$ cat src/rtl/uart_tx_arbiter.sv
`default_nettype none
// ============================================================================
// Module  : uart_tx_arbiter
// Brief   : Round-robin arbiter sharing one UART transmitter among NUM_REQ
//           byte producers; each frame is tracked to completion via uart_ready.
// Revision: 1.0 - initial release
// ============================================================================
module uart_tx_arbiter #(
  parameter int NUM_REQ       = 4,
  parameter int DATA_BITS     = 8,
  parameter int START_TIMEOUT = 16
) (
  input  logic                         clk,
  input  logic                         rst_n,
  input  logic                         enable,
  input  logic [NUM_REQ-1:0]           req_valid,
  input  logic [NUM_REQ*DATA_BITS-1:0] req_data,
  output logic [NUM_REQ-1:0]           req_ready,
  output logic [DATA_BITS-1:0]         uart_tx_input,
  output logic                         uart_new_data,
  input  logic                         uart_ready,
  output logic [$clog2(NUM_REQ)-1:0]   grant_id,
  output logic                         busy,
  output logic                         start_err,
  output logic [15:0]                  frame_count
);

  localparam int c_id_w = $clog2(NUM_REQ);
  localparam int c_to_w = $clog2(START_TIMEOUT + 1);
  localparam logic [c_id_w-1:0] c_last_id = c_id_w'(NUM_REQ - 1);
  localparam logic [c_to_w-1:0] c_to_last = c_to_w'(START_TIMEOUT - 1);

  typedef enum logic [1:0] {
    S_IDLE      = 2'd0,
    S_LAUNCH    = 2'd1,
    S_WAIT_DONE = 2'd2
  } state_t;

  state_t              r_state;
  state_t              w_state_next;
  logic [c_id_w-1:0]   r_rr_ptr;
  logic [c_id_w-1:0]   r_grant;
  logic [c_id_w-1:0]   w_winner;
  logic [c_id_w-1:0]   w_next_ptr;
  logic [DATA_BITS-1:0] r_tx_data;
  logic                r_first;
  logic                r_start_err;
  logic [c_to_w-1:0]   r_timeout;
  logic [15:0]         r_frame_count;
  logic                w_found;
  logic                w_launch;
  logic                w_done;
  logic                w_abort;
  logic                w_timeout_hit;
  int                  w_idx;
  logic [DATA_BITS-1:0] w_req_byte [NUM_REQ];

  for (genvar gi = 0; gi < NUM_REQ; gi++) begin : g_req_byte
    assign w_req_byte[gi] = req_data[gi*DATA_BITS +: DATA_BITS];
  end

  // First valid requester at or above the rr pointer, wrapping past the top
  always_comb begin
    w_found  = 1'b0;
    w_winner = r_rr_ptr;
    w_idx    = 0;
    for (int k = 0; k < NUM_REQ; k++) begin
      w_idx = (int'(r_rr_ptr) + k) % NUM_REQ;
      if (!w_found && req_valid[c_id_w'(w_idx)]) begin
        w_found  = 1'b1;
        w_winner = c_id_w'(w_idx);
      end
    end
  end

  assign w_next_ptr    = (r_grant == c_last_id) ? '0 : r_grant + 1'b1;
  assign w_timeout_hit = (r_timeout == c_to_last);

  always_ff @(posedge clk or negedge rst_n) begin
    if (!rst_n) begin
      r_state <= S_IDLE;
    end else begin
      r_state <= w_state_next;
    end
  end

  always_comb begin
    w_state_next = r_state;
    w_launch     = 1'b0;
    w_done       = 1'b0;
    w_abort      = 1'b0;
    case (r_state)
      S_IDLE: begin
        if (enable && uart_ready && w_found) begin
          w_state_next = S_LAUNCH;
          w_launch     = 1'b1;
        end
      end
      S_LAUNCH: begin
        // A falling uart_ready wins over a timeout landing on the same edge
        if (!uart_ready) begin
          w_state_next = S_WAIT_DONE;
        end else if (w_timeout_hit) begin
          w_state_next = S_IDLE;
          w_abort      = 1'b1;
        end
      end
      S_WAIT_DONE: begin
        if (uart_ready) begin
          w_state_next = S_IDLE;
          w_done       = 1'b1;
        end
      end
      default: w_state_next = S_IDLE;
    endcase
  end

  always_ff @(posedge clk or negedge rst_n) begin
    if (!rst_n) begin
      r_rr_ptr      <= '0;
      r_grant       <= '0;
      r_tx_data     <= '0;
      r_first       <= 1'b0;
      r_start_err   <= 1'b0;
      r_timeout     <= '0;
      r_frame_count <= '0;
    end else begin
      r_first     <= w_launch;
      r_start_err <= w_abort;
      if (w_launch) begin
        r_grant   <= w_winner;
        r_tx_data <= w_req_byte[w_winner];
        r_timeout <= '0;
      end else if (r_state == S_LAUNCH) begin
        r_timeout <= r_timeout + 1'b1;
      end
      // Aborted frames still advance the pointer so a stuck uart cannot starve others
      if (w_abort || w_done) begin
        r_rr_ptr <= w_next_ptr;
      end
      if (w_done) begin
        r_frame_count <= r_frame_count + 16'd1;
      end
    end
  end

  assign req_ready     = (r_state == S_LAUNCH && r_first) ? (NUM_REQ'(1) << r_grant) : '0;
  assign uart_new_data = (r_state == S_LAUNCH);
  assign busy          = (r_state != S_IDLE);
  assign uart_tx_input = r_tx_data;
  assign grant_id      = r_grant;
  assign start_err     = r_start_err;
  assign frame_count   = r_frame_count;

endmodule
`default_nettype wire

$ cat config.mk
export PLATFORM = asap7
export DESIGN_NAME = uart_tx_arbiter
export DESIGN_NICKNAME = d
export VERILOG_FILES = /design/src/rtl/uart_tx_arbiter.sv
export SDC_FILE = /design/constraint.sdc
export NUM_CORES = 1
export LEC_CHECK = 0
export BUFFER_PORTS_ARGS = -buffer_cell BUFx4_ASAP7_75t_R
export CAP_MARGIN = 20
export CORE_ASPECT_RATIO = 1.5
export CORE_MARGIN = 1
export CORE_UTILIZATION = 30
export CORNER = TC
export DETAILED_ROUTE_END_ITERATION = 7
export SYNTH_ARGS = -nofsm -noshare
export SYNTH_HDL_FRONTEND = slang
export SYNTH_SLANG_ARGS = --single-unit
$ cat constraint.sdc
# times in ps, capacitances in fF
create_clock -name clk -period 370 [get_ports clk]
set_input_delay 55.5 -clock clk [delete_from_list [all_inputs] [get_ports clk]]
set_output_delay 55.5 -clock clk [all_outputs]
set_load 1 [all_outputs]
Yosys cells after proc, flatten, opt, wreduce, memory -nomap -nowiden

Cells that the tools add are included.

Add/sub/neg operators: 6
$lt $le $gt $ge: 5
Equality and inequality tests: 7
Shifts and indexed selects: 1
Muxes and demuxes: 38
Bitwise gates (word level): 1
Reductions and logical operators: 14

Operators by type and width:

| cell                    | number |
|---|---|
| $mux W1                 | 19 |
| $add A16 B1 Y16 const B | 1 |
| $bmux W8 S2             | 1 |
| $lt A2 B4 Y1 const B    | 4 |
| $mux W2                 | 8 |
| $mux W8                 | 2 |
| $mux W5                 | 2 |
| $bmux W1 S2             | 4 |
| $logic_and A1 B1 Y1     | 6 |
| $pmux W2 S3             | 1 |
| $add A5 B1 Y5 const B   | 1 |
| $eq A5 B4 Y1 const B    | 1 |
| $add A2 B1 Y2 const B   | 2 |
| $add A2 B2 Y2 const B   | 2 |
| $eq A2 B2 Y1 const B    | 2 |
| $mux W4                 | 1 |
| $ne A2 B2 Y1 const B    | 2 |
| $reduce_bool A2 Y1      | 2 |
| $shl A1 B2 Y4 const A   | 1 |
| $ge A3 B3 Y1 const B    | 1 |
| $logic_not A1 Y1        | 3 |
| $ne A3 B2 Y1 const B    | 1 |
| $not A2 Y3              | 1 |
| $reduce_and A3 Y1       | 1 |
| 3 further kinds         | 3 |

Register bits after elaboration: 37
Bits of input ports: 40
Output and inout port bits: 33
Logic and storage cells: 80

Logic depth before layout (Yosys ltp)

Depth after elaboration: 17
Mapped depth: 7
Mapped depth without buffers: 7

Least setup slack after synthesis

OpenSTA, ideal clock, no wires.

Path kind: register -> register
From: register r_rr_ptr[1]
To: register r_tx_data[7] (netlist: uart_tx_input[7])
Library setup time: 8.5 ps
Data arrival time: 290.6 ps
Slack: 70.9 ps
Cell stages (with the launch flop): 8
Path buffers: 1
Clock period less this slack: 299.1 ps
Path through: DFFASRHQNx1 > INVx1 > AO32x1 > AOI221x1 > BUFx3 > AND2x2 > OR4x1 > OA211x2

Cells in the longest elaborated chain, start to end: 17
Elaborated cells on any way between the ends: 35
Those cells by class: add/sub (3); mux (24); bitwise (1); reduce/logical (7)

RTL lines:

| what                                                                   | RTL line | RTL |
|---|---|---|
| from (decl)                                                            | 41       | `logic [c_id_w-1:0] r_rr_ptr;` |
| from (signal assigned)                                                 | 139      | `r_rr_ptr <= w_next_ptr;` |
| parallel branches: the longest is 17 deep, another holds $add A2 B1 Y2 | --       |  |
| to (signal assigned)                                                   | 132      | `r_tx_data <= w_req_byte[w_winner];` |
| to (decl)                                                              | 45       | `logic [DATA_BITS-1:0] r_tx_data;` |

Several ways; the timed one is not identified. The select of a mux whose other input is x is not followed.
A chain may end at the register's enable or synchronous reset.

Worst setup path in the final report

From: register r_state[1]
To: output req_ready[1]

Cells in the longest elaborated chain, start to end: 3

RTL lines:

| what                   | RTL line | RTL |
|---|---|---|
| from (decl)            | 39       | `state_t r_state;` |
| from (signal assigned) | 83       | `r_state <= w_state_next;` |
| $eq A2 B1 Y1           | 147      | `assign req_ready = (r_state == S_LAUNCH && r_first) ? (NUM_REQ'(1) << r_grant) : '0;` |
| $logic_and A1 B1 Y1    | 147      |  |
| $mux W4                | 147      |  |
| to (decl)              | 18       | `output logic [NUM_REQ-1:0] req_ready,` |

No other way between the ends.

==> flow_summary.toml <==
[setup_path]
critical_path_required_ps = 315
startpoint_type = "flip-flop"
criticalPathCategory = "reg2out"
worstSetupEndpointType = "primary output"
crit_arrival_ps = 281
critPathMaxFanout = 9

[yosys]
netlist.area_leader.share_pct = 44.3
ys_top_cells_by_area = "DFFASRHQNx1 (44%), XNOR2x2 (7.1%), AO21x1 (6.4%)"
synth_cell_types = 30
netlist_area_um2 = 31.7
yosysSeqAreaShare_pct = 44.3
synth.avg_cell_area_um2 = 0.137
yosys.area.top_type = "DFFASRHQNx1"
synth_warnings = 1
synth_seq_cells = 37
synth_cells = 232

[clock_tree]
cts_tree = "done"
post_cts_resize_count = 0
cts_setup_buffers = 0
cts.sinks = 37
clk_latency_ps = 55
cts_buffers = 5
htree_levels = 2
cts.hold.buffers_added = 0
path_clk_slew_ps = 21
cts-root-buf = "BUFx4"
ctsLongestPathBuffers = 2

[min_path]
hold_class = "in2async"

[global_route]
first_global_vias = 2385
grt_overflow_total = 0
grt_pass1_wl_mm = 1.10
grt_max_degree = 38
grt_usage_pct = 5.58

[pwr]
clock_power_share_pct = 15.7
internal_power_mw = 0.307
swShare_pct = 34.1
peakVddDrop_mv = 2.40
p_comb_share_pct = 47.9
power_density_nw_per_um2 = 10600
leakage_nw = 34.8
p_seq_share_pct = 36.4
p_switching_mw = 0.159

[layout]
final_cell_mix = "BUFx4 (77), INVx1 (38), DFFASRHQNx1 (37), TIEHIx1 (37), AO21x1 (23)"
final_common_cell = "BUFx4"
num-nets-final = 385
antenna_cells = 0
area_growth_pct = 38.3
fin_area_um2 = 43.8
drive_gt1_share_pct = 44.6

[timing]
slew_violations = 0
fin_crit_sh_pct = 91.0
max_slew_margin_pct = 69.9
min_period_ps = 337
worst_pin_slew_ps = 96.3
worst_slack_ps = 33.1
tns_ps = 0
hold_viol_final = 0
finalSetupViolCount = 0
rsz0062_at_grt = "no"
fmax_mhz = 2970
fin_skew_ps = 3.16

[die]
core_um2 = 103
rows = 46
io_pins = 73
die_area_um2 = 152
initial_core_util_pct = 30.7
die-width_um = 10.4
die_y_um = 14.6

[route]
m2_length_um = 245
viasPerCell = 5.40
drt_iter0_markers = 37
drc = 0
num_vias = 2358
ant_nets = 0
routed_wl_um = 664
wl_per_cell_um = 1.52
top_layer_used = "M5"
dr.pass1.iters = 2
wl_m4_um = 67
wl_m3_um = 334

[placed_design]
hpwl_um = 543
place_area_um2 = 43.1
io_buffers = 72
gp_congestion = 0.515
place_ws_ps = 56.1

[job]
max-cap-violations = 0

[outcome]
status = "complete, no violations"
[cells in the mapped netlist (all sizes together)]
cell type,number
OA211,10
NAND2,8
OAI21,3
OA21,5
NOR2,7
AND2,24
AO22,1
AND4,1
AND5,1
DFFASRHQN,37
OR3,13
AO32,2
INV,39
AND3,4
OR4,14
TIEHI,1
OR2,16
XNOR2,15
BUF,5
AO221,1
AO21,23
AOI221,1
AOI21,1
[state kept, by name (all words and copies together) (netlist names)]
signal         count
grant_id           2
r_timeout          5
r_state            2
uart_tx_input      8
r_first            1
start_err          1
frame_count       16
r_rr_ptr           2
[path summary, 6_finish.rpt]
check	start	end	slack [ps]	cells past startpoint
worst max-delay path	r_state[1]	req_ready[1]	33	4
worst min-delay path	rst_n	frame_count[10]	10	1
worst max register to register	r_rr_ptr[1]	uart_tx_input[5]	61	6
worst min register to register	frame_count[15]	frame_count[15]	66	2
max in group asynchronous	rst_n	frame_count[1]	328	1
min in group clk	uart_ready	r_state[1]	32	3
[area by class of cell]
cell class,instances,area [um2]
Clock buffer,7,0.758
Fill cell,549,59.5
Inverter,39,1.72
Multi-Input combinational cell,150,15.4
Sequential cell,37,14.0
Tap cell,92,2.68
Tie cell,37,1.62
Timing Repair Buffer,75,7.61
[power groups by stage]
stage	Clock (mW)	Sequential [mW]	Combinational [mW]
2_1_floorplan	0	0.168	0.160
3_3_place_gp	0	0.172	0.225
3_5_place_dp	0	0.173	0.225
4_1_cts	0.0747	0.170	0.226
5_1_grt	0.0783	0.172	0.236
6_report	0.0731	0.170	0.223
[critical path, cell delays in order (launching register included)]
cell and delay [ps]:
DFFASRHQNx1 91, NAND2x1 55, NOR2x1 27, AND3x1 24
BUFx4 26
[metal layers]
| layer | vias to the layer above | global-route usage, % |
|---|---|---|
| M3 | 123 | 11.8 |
| M5 | 0 | 1.32 |
| M2 | 1264 | 10.9 |
| M6 | 0 | 0 |
| M1 | 952 | - |
| M4 | 19 | 3.04 |
| M7 | - | 0 |
[logic make-up (layout without fill, tap and decap cells)]
kind of cell / Yosys count / after routing / synth area share [%]
and+or+nand+nor: 88 / 88 / 25.6
AOI/OAI and AO/OA: 47 / 47 / 15.4
buffers and inverters: 44 / 121 / 6.95
DFF: 37 / 37 / 44.3
xor gates and xnor gates: 15 / 15 / 7.64
other: 1 / 37 / 0.138
[per-stage QoR]
step	total power [mW]	hold slack, ps	utilization (%)	cells
after global routing	0.486	11.1	42.4	437
after global placement	0.397	67.3	41.7	430
after detailed placement	0.398	67.2	41.7	430
after floorplan	0.327	34.3	-	268
final	0.465	9.58	42.4	437
after CTS	0.471	14.7	42.4	437
(Power assumes the default switching activity.)
